==> config.mk <==
export PLATFORM = asap7
export DESIGN_NAME = bcd2bin_seq
export DESIGN_NICKNAME = d
export VERILOG_FILES = /design/src/rtl/bcd_pkg.sv /design/src/rtl/bcd_digit_mac.sv /design/src/rtl/bcd2bin_seq.sv
export SDC_FILE = /design/constraint.sdc
export NUM_CORES = 1
export LEC_CHECK = 0
export BUFFER_PORTS_ARGS = -buffer_cell BUFx2_ASAP7_75t_R
export CORE_UTILIZATION = 40
export CORNER = TC
export DETAILED_ROUTE_END_ITERATION = 8
export GPL_ROUTABILITY_DRIVEN = 0
export MAX_ROUTING_LAYER = M5
export SYNTH_ARGS = -nofsm -noshare
export SYNTH_HDL_FRONTEND = slang
export SYNTH_HIERARCHICAL = 1
export SYNTH_MINIMUM_KEEP_SIZE = 0
export SYNTH_SLANG_ARGS = --single-unit
==> constraint.sdc <==
# times in ps, capacitances in fF
create_clock -name clk -period 530 [get_ports clk]
set_input_delay 53 -clock clk [delete_from_list [all_inputs] [get_ports clk]]
set_output_delay 53 -clock clk [all_outputs]
set_load 2 [all_outputs]
==> src/rtl/bcd_pkg.sv <==
// rtl/bcd_pkg.sv - shared definitions for the sequential BCD-to-binary converter
//
// Purpose: FSM state encoding, the largest legal BCD digit and the
//          accumulator width derivation used by bcd2bin_seq and bcd_digit_mac.
// Ports:   none (package).
package bcd_pkg;

  typedef enum logic [1:0] {
    IDLE    = 2'd0,
    CONVERT = 2'd1,
    DONE    = 2'd2
  } state_t;

  localparam int BCD_MAX_DIGIT = 9;

  // 4 bits per digit always covers 10^digits-1, so the
  // acc*10+d recurrence never wraps.
  function automatic int acc_width(input int digits);
    return 4 * digits;
  endfunction

endpackage

==> src/rtl/bcd_digit_mac.sv <==
// rtl/bcd_digit_mac.sv - combinational acc*10+digit step with invalid-digit flag
//
// Purpose: one step of the most-significant-digit-first BCD conversion.
// Ports:
//   acc    in  ACC_W  running accumulator
//   digit  in  4      BCD digit to fold in
//   result out ACC_W  acc*10 + digit (digit forced to 0 when invalid)
//   bad    out 1      digit was greater than 9
module bcd_digit_mac import bcd_pkg::*; #(
  parameter int ACC_W = 8
) (
  input  logic [ACC_W-1:0] acc,
  input  logic [3:0]       digit,
  output logic [ACC_W-1:0] result,
  output logic             bad
);

  logic [ACC_W+3:0] wide;
  logic [3:0]       d_eff;

  always_comb begin
    bad    = (digit > 4'(BCD_MAX_DIGIT));
    d_eff  = bad ? 4'd0 : digit;
    // acc*10 as (acc<<3)+(acc<<1); kept wide, then truncated since the
    // accumulator width already bounds the true result.
    wide   = ({4'd0, acc} << 3) + ({4'd0, acc} << 1) + (ACC_W + 4)'(d_eff);
    result = wide[ACC_W-1:0];
  end

endmodule

==> src/rtl/bcd2bin_seq.sv <==
// rtl/bcd2bin_seq.sv - sequential sign-magnitude BCD to binary converter
//
// Purpose: converts DIGITS BCD digits (MSD first, one per clock) to a
//          saturated BIN_W-bit magnitude, output as sign-magnitude or
//          two's complement, with valid/ready on both sides.
// Ports:
//   clk, rst   clock, synchronous active-high reset
//   in_valid   in   input word valid
//   in_ready   out  converter idle and accepting
//   in_bcd     in   4*DIGITS BCD digits, digit 0 in [3:0]
//   in_sign    in   1 = negative
//   out_valid  out  result valid
//   out_ready  in   downstream accepts result
//   out_data   out  BIN_W+1 bit result
//   out_err    out  some digit was > 9
//   out_ovf    out  magnitude saturated to 2^BIN_W-1
module bcd2bin_seq import bcd_pkg::*; #(
  parameter int DIGITS    = 2,
  parameter int BIN_W     = 8,
  parameter bit TWOS_COMP = 1'b0
) (
  input  logic                clk,
  input  logic                rst,
  input  logic                in_valid,
  output logic                in_ready,
  input  logic [4*DIGITS-1:0] in_bcd,
  input  logic                in_sign,
  output logic                out_valid,
  input  logic                out_ready,
  output logic [BIN_W:0]      out_data,
  output logic                out_err,
  output logic                out_ovf
);

  localparam int ACC_W = acc_width(DIGITS);
  localparam int CNT_W = $clog2(DIGITS + 1);
  localparam int CMP_W = (ACC_W > BIN_W) ? ACC_W : BIN_W;
  localparam logic [CNT_W-1:0] LAST = CNT_W'(DIGITS - 1);

  state_t             state, state_next;
  logic [ACC_W-1:0]   bcd_sh, acc, mac_result;
  logic [CNT_W-1:0]   cnt;
  logic               sign, err, mac_bad;
  logic               accept, last_digit;
  logic [CMP_W-1:0]   acc_ext;
  logic               sat, neg;
  logic [BIN_W-1:0]   mag;
  logic [BIN_W:0]     result;

  // Captured digits are shifted left each step, so the top nibble is
  // always digit DIGITS-1-cnt.
  bcd_digit_mac #(.ACC_W(ACC_W)) u_mac (
    .acc    (acc),
    .digit  (bcd_sh[ACC_W-1 -: 4]),
    .result (mac_result),
    .bad    (mac_bad)
  );

  always_ff @(posedge clk) begin
    if (rst) state <= IDLE;
    else     state <= state_next;
  end

  always_comb begin
    state_next = state;
    in_ready   = 1'b0;
    out_valid  = 1'b0;
    case (state)
      IDLE: begin
        in_ready = 1'b1;
        if (in_valid) state_next = CONVERT;
      end
      CONVERT: begin
        if (cnt == LAST) state_next = DONE;
      end
      DONE: begin
        out_valid = 1'b1;
        if (out_ready) state_next = IDLE;
      end
      default: state_next = IDLE;
    endcase
  end

  assign accept     = in_valid && in_ready;
  assign last_digit = (state == CONVERT) && (cnt == LAST);

  // Output formatting works on the MAC output so the result is
  // registered on the same edge that folds in the last digit.
  always_comb begin
    acc_ext = CMP_W'(mac_result);
    sat     = |(acc_ext >> BIN_W);
    mag     = sat ? '1 : acc_ext[BIN_W-1:0];
    neg     = sign && (mag != '0);   // -0 is reported as +0
    if (TWOS_COMP) result = neg ? -{1'b0, mag} : {1'b0, mag};
    else           result = {neg, mag};
  end

  always_ff @(posedge clk) begin
    if (rst) begin
      acc      <= '0;
      cnt      <= '0;
      bcd_sh   <= '0;
      sign     <= 1'b0;
      err      <= 1'b0;
      out_data <= '0;
      out_err  <= 1'b0;
      out_ovf  <= 1'b0;
    end else if (accept) begin
      bcd_sh <= in_bcd;
      sign   <= in_sign;
      acc    <= '0;
      cnt    <= '0;
      err    <= 1'b0;
    end else if (state == CONVERT) begin
      acc    <= mac_result;
      bcd_sh <= bcd_sh << 4;
      cnt    <= cnt + 1'b1;
      err    <= err | mac_bad;
      if (last_digit) begin
        out_data <= result;
        out_err  <= err | mac_bad;
        out_ovf  <= sat;
      end
    end
  end

endmodule

==> asap7_excerpts/config.mk <==
# From asap7/config.mk (excerpt)
# The design's config.mk overrides what is set with ?=.
export DONT_USE_CELLS          = *x1p*_ASAP7* *xp*_ASAP7*
export DONT_USE_CELLS          += SDF* ICG*
export IO_PLACER_H             ?= M4
export IO_PLACER_V             ?= M5
export PLACE_DENSITY ?= 0.60
export MIN_ROUTING_LAYER       ?= M2
export MIN_CLK_ROUTING_LAYER   ?= M4
export MAX_ROUTING_LAYER       ?= M7
==> asap7_excerpts/tech.lef <==
# From asap7/lef/asap7_tech_1x_201209.lef (excerpt)
LAYER M2
  TYPE ROUTING ;
  DIRECTION HORIZONTAL ;
  WIDTH 0.018 ;
  PITCH 0.045 0.036 ;
END M2
LAYER M3
  TYPE ROUTING ;
  DIRECTION VERTICAL ;
  PITCH 0.036 ;
  WIDTH 0.018 ;
END M3
LAYER M4
  TYPE ROUTING ;
  DIRECTION HORIZONTAL ;
  PITCH 0.048 ;
  WIDTH 0.024 ;
END M4
LAYER M5
  TYPE ROUTING ;
  DIRECTION VERTICAL ;
  PITCH 0.048 ;
  WIDTH 0.024 ;
END M5
LAYER M6
  TYPE ROUTING ;
  DIRECTION HORIZONTAL ;
  PITCH 0.064 ;
  WIDTH 0.032 ;
END M6
LAYER M7
  TYPE ROUTING ;
  DIRECTION VERTICAL ;
  PITCH 0.064 ;
  WIDTH 0.032 ;
  TYPE ROUTING ;
  DIRECTION VERTICAL ;
END M7
# From asap7/lef/asap7sc7p5t_28_R_1x_220121a.lef (excerpt)
SITE asap7sc7p5t
  CLASS CORE ;
  SIZE 0.054 BY 0.270 ;
END asap7sc7p5t
==> asap7_excerpts/setRC.tcl <==
# From asap7/setRC.tcl (excerpt)
# kohm/um and fF/um, for estimates until the routed wires are extracted.
set_layer_rc -layer M2 -resistance 4.62311E-02 -capacitance 1.84542E-01
set_layer_rc -layer M3 -resistance 3.63251E-02 -capacitance 1.53955E-01
set_layer_rc -layer M4 -resistance 2.03083E-02 -capacitance 1.89434E-01
set_layer_rc -layer M5 -resistance 1.93005E-02 -capacitance 1.71593E-01
set_layer_rc -layer M6 -resistance 1.18619E-02 -capacitance 1.76146E-01
set_layer_rc -layer M7 -resistance 1.25311E-02 -capacitance 1.47030E-01
set_wire_rc -signal -resistance 3.23151E-02 -capacitance 1.73323E-01
set_wire_rc -clock -resistance 5.13971E-02 -capacitance 1.44549E-01
==> asap7_excerpts/cells.lib <==
/* Excerpt of the cell library that the flow read, with its values unchanged. Cells: for some kinds
   of gate, the type with the most instances after synthesis of run 1. Some cells of the worst setup
   path after synthesis of run 1 are included. Delay tables are given for some arcs of that path.
   Where several tables fit an arc's edges, the slowest sets its delay; tables that set no delay on
   this path are left out. The other tables are samples, cut to their first index points. Units and
   nominal conditions, the same in each file, are given once. Everything else is left out. */
/* asap7/lib/NLDM/asap7sc7p5t_AO_RVT_TT_nldm_211120.lib.gz */
library (asap7sc7p5t_AO_RVT_TT_nldm_211120) {
  delay_model : table_lookup;
  capacitive_load_unit (1,ff);
  leakage_power_unit : "1pW";
  time_unit : "1ps";
  voltage_unit : "1V";
  nom_temperature : 25;
  nom_voltage : 0.7;
  operating_conditions (PVT_0P7V_25C) {
    process : 1;
    temperature : 25;
    voltage : 0.7;
  }
  cell (AO21x1_ASAP7_75t_R) {
    area : 0.08748;
    leakage_power () {
      value : 121.333;
    }
    pin (Y) {
      direction : output;
      function : "(A1 * A2) + (B)";
    }
    pin (A1) {
      direction : input;
      capacitance : 0.556025;
    }
    pin (A2) {
      direction : input;
      capacitance : 0.57002;
    }
    pin (B) {
      direction : input;
      capacitance : 0.570737;
    }
  }
}
/* asap7/lib/NLDM/asap7sc7p5t_INVBUF_RVT_TT_nldm_220122.lib.gz */
library (asap7sc7p5t_INVBUF_RVT_TT_nldm_211120) {
  cell (INVx1_ASAP7_75t_R) {
    area : 0.04374;
    leakage_power () {
      value : 51.1588;
    }
    pin (Y) {
      direction : output;
      function : "!A";
    }
    pin (A) {
      direction : input;
      capacitance : 0.619928;
    }
  }
}
/* asap7/lib/NLDM/asap7sc7p5t_OA_RVT_TT_nldm_211120.lib.gz */
library (asap7sc7p5t_OA_RVT_TT_nldm_211120) {
  cell (OA211x2_ASAP7_75t_R) {
    area : 0.11664;
    leakage_power () {
      value : 158.446;
    }
    pin (Y) {
      direction : output;
      function : "(A1 * B * C) + (A2 * B * C)";
    }
    pin (A1) {
      direction : input;
      capacitance : 0.488092;
    }
    pin (A2) {
      direction : input;
      capacitance : 0.516908;
    }
    pin (B) {
      direction : input;
      capacitance : 0.393812;
    }
    pin (C) {
      direction : input;
      capacitance : 0.404454;
    }
  }
}
/* asap7/lib/NLDM/asap7sc7p5t_SEQ_RVT_TT_nldm_220123.lib */
library (asap7sc7p5t_SEQ_RVT_TT_nldm_220123) {
  power_lut_template (passive_power_template_7x1) {
    variable_1 : input_transition_time;
  }
  cell (DFFHQNx1_ASAP7_75t_R) {
    area : 0.2916;
    leakage_power () {
      value : 229.737;
    }
    pin (QN) {
      direction : output;
      function : "IQN";
    }
    pin (CLK) {
      direction : input;
      capacitance : 0.474736;
      internal_power () {
        when : "(!D * !QN)";
        fall_power (passive_power_template_7x1) {
          index_1 ("5, 10");
          values ( \
            "0.573837, 0.570405" \
          );
        }
      }
    }
    pin (D) {
      direction : input;
      capacitance : 0.558822;
    }
    ff (IQN,IQNN) {
      clocked_on : "CLK";
      next_state : "!D";
    }
  }
}
/* asap7/lib/NLDM/asap7sc7p5t_SIMPLE_RVT_TT_nldm_211120.lib.gz */
library (asap7sc7p5t_SIMPLE_RVT_TT_nldm_211120) {
  lu_table_template (delay_template_7x7_x1) {
    variable_1 : input_net_transition;
    variable_2 : total_output_net_capacitance;
  }
  cell (FAx1_ASAP7_75t_R) {
    area : 0.20412;
    pin (CON) {
      direction : output;
      function : "(!A * !B) + (!A * !CI) + (!B * !CI)";
      timing () {
        related_pin : "CI";
        timing_sense : negative_unate;
        timing_type : combinational;
        when : "(A * !B)";
        cell_fall (delay_template_7x7_x1) {
          index_1 ("5, 10, 20, 40, 80, 160, 320");
          index_2 ("0.72, 1.44, 2.88, 5.76, 11.52, 23.04, 46.08");
          values ( \
            "14.1164, 18.3907, 26.7797, 43.4338, 76.6163, 142.876, 275.386", \
            "15.781, 20.0678, 28.4641, 45.1133, 78.242, 144.532, 277.067", \
            "18.8853, 23.1991, 31.6901, 48.2413, 81.5051, 147.708, 280.161", \
            "24.4416, 29.6789, 38.1638, 54.9147, 88.1026, 154.165, 286.558", \
            "31.9266, 38.7484, 50.0536, 68.5818, 101.608, 168.002, 300.428", \
            "41.321, 50.6733, 65.5858, 90.7151, 128.481, 194.464, 326.891", \
            "53.2781, 65.7191, 86.0098, 119.375, 171.071, 249.173, 382.006" \
          );
        }
      }
    }
    pin (SN) {
      direction : output;
      function : "(A * B * !CI) + (A * !B * CI) + (!A * B * CI) + (!A * !B * !CI)";
    }
    pin (A) {
      direction : input;
      capacitance : 1.82696;
    }
    pin (B) {
      direction : input;
      capacitance : 1.99671;
    }
    pin (CI) {
      direction : input;
      capacitance : 1.49446;
    }
  }
  cell (NAND2x1_ASAP7_75t_R) {
    area : 0.08748;
    leakage_power () {
      value : 91.2355;
    }
    pin (Y) {
      direction : output;
      function : "(!A) + (!B)";
    }
    pin (A) {
      direction : input;
      capacitance : 0.990183;
    }
    pin (B) {
      direction : input;
      capacitance : 0.990331;
    }
  }
  cell (XNOR2x1_ASAP7_75t_R) {
    area : 0.17496;
    pin (Y) {
      direction : output;
      function : "(A * B) + (!A * !B)";
      timing () {
        related_pin : "A";
        timing_sense : positive_unate;
        timing_type : combinational;
        when : "B";
        cell_fall (delay_template_7x7_x1) {
          index_1 ("5, 10, 20, 40, 80, 160, 320");
          index_2 ("0.72, 1.44, 2.88, 5.76, 11.52, 23.04, 46.08");
          values ( \
            "17.6996, 19.9394, 24.0637, 32.0966, 48.2442, 80.7502, 145.909", \
            "19.3918, 21.6212, 25.8281, 33.9543, 50.0417, 82.5506, 147.715", \
            "22.6639, 24.9484, 29.152, 37.3107, 53.5036, 86.0182, 151.183", \
            "27.9816, 30.2574, 34.5572, 42.8573, 59.1928, 91.6525, 156.847", \
            "35.312, 37.8061, 42.2731, 50.5731, 66.8038, 99.382, 164.512", \
            "45.2438, 47.9869, 52.6594, 61.1154, 77.5503, 110.139, 175.076", \
            "58.4098, 61.5383, 66.6368, 75.4158, 91.9182, 124.48, 189.388" \
          );
        }
      }
    }
    pin (A) {
      direction : input;
      capacitance : 1.51956;
    }
    pin (B) {
      direction : input;
      capacitance : 1.51635;
    }
  }
}
-- Use of the excerpt's cells after synthesis of run 1
- cells by type (library cell ; count ; area (sq um)):
    INVx1 ; 34 ; 1.487
    DFFHQNx1 ; 32 ; 9.331
    NAND2x1 ; 26 ; 2.274
    OA211x2 ; 19 ; 2.216
    AO21x1 ; 12 ; 1.050
    FAx1 ; 2 ; 0.408
    XNOR2x1 ; 2 ; 0.350
    other types (29) ; 86 ; 9.696
    total ; 213 ; 26.813

-- Slew, load and delay along the worst setup path after synthesis of run 1
OpenSTA, ideal clock, no wires.
- path type: register to register
- clock arrival at the launching flip-flop: 0.0 ps
- arcs (library cell ; timing arc ; edge in and out ; input slew (ps) ; fanout ; load capacitance (fF) ; arc delay (ps) ; output arrival (ps)):
    DFFHQNx1 ; CLK to QN ; rise to fall ; 0.0 ; 2 ; 1.13 ; 46.7 ; 46.7
    INVx1 ; A to Y ; fall to rise ; 22.3 ; 3 ; 1.78 ; 17.3 ; 64.0
    INVx1 ; A to Y ; rise to fall ; 21.1 ; 5 ; 4.56 ; 24.2 ; 88.2
    NOR3x1 ; A to Y ; fall to rise ; 33.7 ; 1 ; 1.49 ; 19.5 ; 107.7
    FAx1 ; CI to CON ; rise to fall ; 26.4 ; 5 ; 3.71 ; 38.6 ; 146.3
    FAx1 ; CON to SN ; fall to rise ; 61.3 ; 2 ; 2.11 ; 37.3 ; 183.5
    INVx1 ; A to Y ; rise to fall ; 71.9 ; 1 ; 0.40 ; 13.8 ; 197.4
    OA211x2 ; C to Y ; fall to fall ; 16.7 ; 4 ; 3.59 ; 46.6 ; 244.0
    OR3x1 ; C to Y ; fall to fall ; 22.8 ; 1 ; 0.40 ; 30.1 ; 274.0
    OA211x2 ; C to Y ; fall to fall ; 9.8 ; 1 ; 1.52 ; 38.8 ; 312.9
    XNOR2x1 ; A to Y ; fall to fall ; 15.9 ; 3 ; 1.54 ; 23.9 ; 336.7
    OR4x1 ; D to Y ; fall to fall ; 17.4 ; 1 ; 0.51 ; 37.9 ; 374.6
    OR5x1 ; E to Y ; fall to fall ; 13.1 ; 1 ; 0.44 ; 45.4 ; 420.0
    AO32x1 ; B1 to Y ; fall to fall ; 14.1 ; 1 ; 0.56 ; 29.9 ; 449.9
- arrival time: 449.9 ps
- data required time: 523.7 ps
- setup slack: 73.8 ps

==> results of run 1 <==
==> flip-flops by register name, indices dropped and copies added (netlist names) <==
name,flops
out_data,9
bcd_sh,8
acc,7
cnt,2
state,2
err,1
out_err,1
sign,1
==> power by group through the flow <==
stage          sequential (mW)  clock [mW]  combinational (mW)
6_report                0.0768      0.0437              0.0397
2_1_floorplan           0.0794           0              0.0357
4_1_cts                 0.0768      0.0446              0.0399
3_5_place_dp            0.0798           0              0.0397
3_3_place_gp            0.0798           0              0.0396
5_1_grt                 0.0770      0.0468              0.0420
==> worst max-delay path: stages (launching register included) <==
cell	delay, ps
DFFHQNx1	56
INVx1	18
INVx1	26
NOR3x1	21
FAx1	80
INVx1	14
OA211x2	47
OR3x1	31
OA211x2	40
XNOR2x1	25
OR4x1	39
OR5x1	46
AO32x1	30
==> layout make-up <==
| type | instances | area, um2 |
|---|---|---|
| inverter | 34 | 1.50 |
| tap | 58 | 1.69 |
| multi-input combinational | 131 | 14.6 |
| tie | 1 | 0.0437 |
| timing repair buffer | 24 | 1.75 |
| sequential | 31 | 9.04 |
| clock buffer | 7 | 0.685 |
| fill | 350 | 33.7 |
==> worst max path at each step <==
stage / start / end / slack (ps) / depth (start not counted)
6_report: bcd_sh[7] / out_data[8] / 52 / 12
5_1_grt: bcd_sh[7] / out_data[8] / 35 / 12
4_1_cts: bcd_sh[7] / out_data[8] / 50 / 12
3_5_place_dp: bcd_sh[7] / out_data[8] / 55 / 12
3_3_place_gp: bcd_sh[7] / out_data[8] / 62 / 12
2_1_floorplan: bcd_sh[7] / out_data[8] / 74 / 12
==> metal layers <==
layer | global-route usage, % | wire length (um)
M2 | 13.8 | 195
M3 | 10.8 | 198
M4 | 2.35 | 32
M5 | 1.48 | 9
M6 | - | 0
M7 | - | 0
==> cells in the final DEF (no fill, tap or decap), types with 2 or more instances in the layout <==
cell and count:
INVx1 33, DFFHQNx1 31, BUFx2 29, NAND2x1 26, OA211x2 18, OA21x2 12
NOR2x1 12, AO21x1 11, XNOR2x2 10, AND2x2 5, OR3x1 5, OA222x2 4
AND3x1 4, XOR2x2 4, NOR3x1 2, XNOR2x1 2, FAx1 2
==> through the flow <==
stage	area [um2]	setup slack [ps]	hold slack, ps
floorplan	26.3	73.8	64.7
global placement	28.6	61.6	66.5
detailed placement	28.6	54.7	66.6
CTS	29.3	49.9	24.3
global route	29.3	35.3	23.9
finish	29.3	52.4	25.7
==> results.cfg, run 1 <==
[outcome]
status = complete, no violations

[power]
intPower_uw = 114
pwr-share-comb_pct = 24.8
p_sw_share_pct = 28.6
p_per_area_nw_per_um2 = 5470
total_power_uw = 160
p_clk_share_pct = 27.3
power_frac_seq_pct = 47.9
p_switching_uw = 45.8
power_leakage_nw = 25.9
worst_ir_drop_vdd_v = 0.00111

[die]
core_um2 = 63.0
die_area_um2 = 102
die_y_um = 10.1
initial_core_util_pct = 41.7
num_io_pins = 26
dieWidth_um = 10.1
fp-row-count = 29

[clock_network]
cts_num_sinks = 31
cts.repair.resized = 0
hold_buffers = 0
clk_latency_ps = 50
cts_buffers = 5
cts-root-buf = BUFx2
cts_tree = built
h-tree-depth = 2
cts_buffer_depth = 2
postCtsSetupRepairBufs = 0
clkTransAtPathRegs_ps = 28

[critical_path]
worst_r2r_path_depth = 12
cp_max_fo = 5
start_kind = flop
arrival_ps = 525
end_kind = flop
regToRegEndpoint = out_data[8]
critPathKind = reg2reg
reg2reg_from = bcd_sh[7]
ff2ff_setup_slack_ps = 52
worstPathRequired_ps = 578

[route]
dr.pass1.iters = 4
wire_per_inst_um = 1.52
viasPerCell = 5.98
vias = 1710
drc = 0
initialDrtViolationCount = 56
ant_nets = 0
wirelength_um = 436

[synthesis]
syn_area_per_cell_um2 = 0.126
yosysWarnings = 33
syn-instance-count = 209
synthesis.area_um2 = 26.3
synth_nets = 224

[sta]
worstMarginPinSlew_ps = 111
relSlewSlack_pct = 65.2
layout_min_cycle_time_ps = 478
hold_viol_final = 0
min_period_over_period_pct = 90.1
rsz0062_at_grt = false
skew_ps = 4.57
drv_slew = 0
setup_viol = 0
max_freq_ghz = 2.09
tns_ps = 0

[hold_path]
hold_start = out_ready
holdPathEnd = state[1]
min_path_cells = 3
min_path_type = in2reg

[finish]
nets = 243
fin_util_pct = 46.5
drive_gt1_share_pct = 39.9
final_cells = 286
area_growth_pct = 11.5
diodes = 0

[global_routing]
grt_pass1_wl_um = 758
grt_start_max_net_pins = 23
grt_use_total_pct = 7.58
overflow = 0
grt_pass1_vias = 1690

[placement]
io_buffers = 24
place_inst = 279
hpwl_um = 324

[flow_run]
drv_cap = 0
Power figures use the tool's default switching activity.
==> run 2, diff against run 1 <==
CORE_UTILIZATION = 35   (was 40)
CTS_CLUSTER_DIAMETER = 50   (was unset)
==> run 2 against run 1 <==
  * Maximum frequency shrank 0.92%
  * Worst setup slack lost 4.4 ps
  * Highest routed layer unchanged
  * First-iteration DRC count decreased by 80%
  * Largest cell class unchanged
  * Combinational power is essentially flat
==> results.cfg, run 2 (synthesis results as in run 1) <==
[finish]
mostFrequentLayoutCells = INVx1, DFFHQNx1, BUFx2, NAND2x1, OA211x2
fillCellCount = 389
diodes = 0
largest_reg_flops = 9
layout_commonest_cell = INVx1
largest-register = out_data
drive_gt1_share_pct = 40.2
area_growth_pct = 13.4
fin_util_pct = 41.5
nets = 243
largestRegisters = out_data (9), bcd_sh (8), acc (7)

[sta]
tns_ps = 0
setup_slack_ps = 48.0
drv_slew = 0
rsz0062_at_grt = false
layout_min_cycle_time_ps = 482
relSlewSlack_pct = 64.2
max_freq_ghz = 2.07
skew_ps = 4.68
setup_viol = 0
min_period_over_period_pct = 90.9
hold_viol_final = 0
worstMarginPinSlew_ps = 115

[global_routing]
grt_pass1_vias = 1636
grt_use_total_pct = 6.48
overflow = 0
grt_pass1_wl_um = 726
grt_start_max_net_pins = 23

[clock_network]
clkTransAtPathRegs_ps = 33
clk_latency_ps = 51
hold_buffers = 0
cts_num_sinks = 31
cts_tree = built
cts.repair.resized = 0
h-tree-depth = 2
postCtsSetupRepairBufs = 0
cts_buffer_depth = 2
cts-root-buf = BUFx2
cts_buffers = 5

[critical_path]
path_delay_family = simple AND/OR/NAND/NOR gates
path_common_cell = INVx1
worstPathRequired_ps = 580
crit_path_max_incr_delay_ps = 81
worst_path_max_delay_cell = FAx1
end_kind = flop
crit_chain = INVx1 > INVx1 > NOR3x1 > FAx1 > INVx1 > OA211x2 > OR3x1 > OA211x2 > XNOR2x1 > OR4x1 > OR5x1 > AO32x1
start_kind = flop
critPathKind = reg2reg
path_buf_inv = 3
arrival_ps = 532
cp_max_fo = 5

[placement]
hpwl_um = 325
io_buffers = 24
dp_slack_ps = 51.9

[route]
drc = 0
initialDrtViolationCount = 11
wire_per_inst_um = 1.47
ant_nets = 0
viasPerCell = 5.96
wirelength_um = 429
dr.pass1.iters = 2
vias = 1734

[hold_path]
min_path_type = in2reg

[die]
die_area_um2 = 114
core_um2 = 71.9
initial_core_util_pct = 36.6
num_io_pins = 26
dieWidth_um = 10.7
fp-row-count = 31
die_y_um = 10.7

[power]
power_leakage_nw = 26.5
p_per_area_nw_per_um2 = 6020
p_clk_share_pct = 35.2
p_switching_uw = 47.8
pwr-share-comb_pct = 22.0
p_sw_share_pct = 26.7
power_frac_seq_pct = 42.8
intPower_uw = 131
worst_ir_drop_vdd_v = 0.00155

[flow_run]
drv_cap = 0

[outcome]
status = complete, no violations
run 2: changes by cell type in the layout (fill, tap and decap cells not counted), sizes merged:
cell,before,now
BUF,31,32
run 2: path summary, 6_finish.rpt:
| kind | startpoint | end | slack, ps | cells past startpoint |
|---|---|---|---|---|
| min reg2reg | out_err | out_err | 65 | 2 |
| min | out_ready | state[1] | 22 | 3 |
| max | bcd_sh[7] | out_data[8] | 48 | 12 |
| max reg2reg | bcd_sh[7] | out_data[8] | 48 | 12 |
run 2: stage by stage:
stage,instances,power [mW],hold slack [ps],cell area [um2]
2_1_floorplan,209,0.115,64.7,26.3
3_3_place_gp,283,0.119,66.8,28.7
3_5_place_dp,283,0.119,66.4,28.7
4_1_cts,291,0.180,20.5,29.8
5_1_grt,291,0.184,19.3,29.8
6_report,291,0.179,22.2,29.8
run 2: layout make-up:
class	count	area (um2)	share of cell area [%]
sequential	31	9.04	30.3
tie	1	0.0437	0.147
timing repair buffer	24	1.75	5.87
inverter	34	1.50	5.04
multi-input combinational	131	14.6	48.9
clock buffer	8	1.08	3.62
tap	62	1.81	6.07
run 2: worst min-delay path: stages:
cell and delay, ps:
BUFx2 13, OR3x1 16, AOI21x1 9
run 2: power groups by stage:
stage | Clock [mW] | Combinational (mW) | Sequential [mW]
final | 0.0631 | 0.0395 | 0.0767
after global routing | 0.0654 | 0.0417 | 0.0770
after CTS | 0.0635 | 0.0397 | 0.0768
after detailed placement | 0 | 0.0396 | 0.0798
after global placement | 0 | 0.0397 | 0.0798
after floorplan | 0 | 0.0357 | 0.0794
run 2: routing by layer:
metal / up-vias / GRT usage [%] / wire length [um]
M1: 715 / - / -
M7: - / - / 0
M6: 0 / - / 0
M3: 60 / 9.72 / 199
M4: 14 / 1.69 / 25
M2: 945 / 11.2 / 191
M5: 0 / 1.61 / 12
==> run 3, diff against run 2 <==
ABC_AREA = 1   (was unset)
CORE_MARGIN = 2   (was unset)
==> run 3 against run 2 <==
  * Largest power group unchanged
  * Maximum frequency increased by 16%
  * Clock skew decreased by 0.60 ps
  * Largest cell class unchanged
  * First-iteration DRC count increased by 45%
  * Critical path depth increased by 1
  * Sequential share of layout area decreased by 1.5 points
  * Utilization decreased by 0.56 points
  * Non-clock buffer count unchanged
  * Area after synthesis increased by 5.8%
  * Hold slack got worse by 0.96 ps
  * Combinational power decreased by 32%
==> results.cfg, run 3 <==
[hold_path]
min_path_type = in2reg

[global_routing]
use_m2_pct = 7.73
grt_util_m4_pct = 2.03
grt_pass1_vias = 1746
grtUsagem3_pct = 7.03
top_usage_layer = M2
grt_start_max_net_pins = 17
grt_use_total_pct = 4.78
grt_pass1_wl_um = 790
overflow = 0

[sta]
tns_ps = 0
drv_slew = 0
layout_min_cycle_time_ps = 417
hold_viol_final = 0
max_freq_ghz = 2.40
relSlewSlack_pct = 61.0
min_period_over_period_pct = 78.7
skew_ps = 4.07
worstMarginPinSlew_ps = 125
setup_viol = 0
rsz0062_at_grt = false

[placement]
place_inst = 307
io_buffers = 24
hpwl_um = 375

[route]
dr.pass1.iters = 2
initialDrtViolationCount = 16
vias = 1705
viasPerCell = 5.41
ant_nets = 0
wire_per_inst_um = 1.46
wirelength_um = 460
drc = 0

[clock_network]
cts_buffers = 5
cts_tree = built
h-tree-depth = 2
cts.repair.resized = 0
hold_buffers = 0
clk_latency_ps = 50
cts-root-buf = BUFx2
clkTransAtPathRegs_ps = 29
cts_num_sinks = 31
cts_buffer_depth = 2
postCtsSetupRepairBufs = 0

[synthesis]
syn-instance-count = 227
yosysWarnings = 33
synthesis.area_um2 = 27.8
syn_area_per_cell_um2 = 0.122
synth_nets = 242

[critical_path]
worst_path_max_delay_cell = FAx1
start_kind = flop
critPathKind = reg2reg
cp_max_fo = 4
arrival_ps = 454
worstPathRequired_ps = 567
crit_chain = INVx1 > NOR2x1 > AND2x2 > FAx1 > FAx1 > INVx1 > NOR2x1 > OAI21x1 > XNOR2x1 > NOR2x1 > NAND2x1 > OAI21x1 > AOI21x1
path_common_cell = NOR2x1
end_kind = flop
crit_path_max_incr_delay_ps = 99

[finish]
mostFrequentLayoutCells = INVx1, DFFHQNx1, BUFx2, NAND2x1, AOI21x1
diodes = 0
largest_reg_flops = 9
final_cells = 315
area_growth_pct = 12.6
layout_commonest_cell = INVx1
largestRegisters = out_data (9), bcd_sh (8), acc (7)
nets = 265
fillCellCount = 434
largest-register = out_data
drive_gt1_share_pct = 27.9

[die]
initial_core_util_pct = 36.3
core_um2 = 76.5
fp-row-count = 32
dieWidth_um = 12.9
die_y_um = 12.9
num_io_pins = 26
die_area_um2 = 167

[power]
worst_ir_drop_vdd_v = 0.000964
power_leakage_nw = 27.6
p_per_area_nw_per_um2 = 4630

[outcome]
status = complete, no violations

[flow_run]
drv_cap = 0
[run 3: layout make-up]
cell class | instances | area [um2] | share of cell area, %
clock buffer | 8 | 0.714 | 2.28
tap | 64 | 1.87 | 5.96
multi-input combinational | 149 | 16.2 | 51.6
inverter | 38 | 1.74 | 5.54
sequential | 31 | 9.04 | 28.9
tie | 1 | 0.0437 | 0.140
timing repair buffer | 24 | 1.75 | 5.59
[run 3: metal layers]
layer | vias to the layer above | routed length (um)
M1 | 738 | -
M2 | 895 | 183
M7 | - | 0
M5 | 0 | 16
M6 | 0 | 0
M3 | 54 | 221
M4 | 18 | 38
[run 3: worst paths after layout]
path                                     to  depth (start not counted)        start  slack (ps)
worst max-delay path            out_data[8]                         13    bcd_sh[6]         113
worst min-delay path                   sign                          3      in_sign          21
worst max register to register  out_data[8]                         13    bcd_sh[6]         113
worst min register to register  out_data[0]                          1  out_data[0]          52
[run 3: worst max-delay path: cells and delay by family (launching register included)]
kind	cells	cell delay, ps
fa+ha+maj	2	139
xor+xnor	1	22
flops	1	52
simple gates	5	100
compound gates	3	38
buf+inv	2	51
[run 3: metrics by stage]
step                      util [%]  area (um2)  setup WS, ps  power, mW  hold slack (ps)
after floorplan                  -        27.8           139      0.101             51.4
after global routing          40.9        31.3          92.1      0.149             18.8
after global placement        40.0        30.6           122      0.104             52.8
final                         40.9        31.3           113      0.145             21.3
after CTS                     40.9        31.3           111      0.146             19.2
after detailed placement      40.0        30.6           114      0.104             53.1
[run 3: power breakdown]
group          internal [mW]  switching, mW  total, mW
logic                0.00913         0.0177     0.0268
registers             0.0721        0.00194     0.0740
clock network         0.0211         0.0229     0.0440
total                  0.102         0.0425      0.145
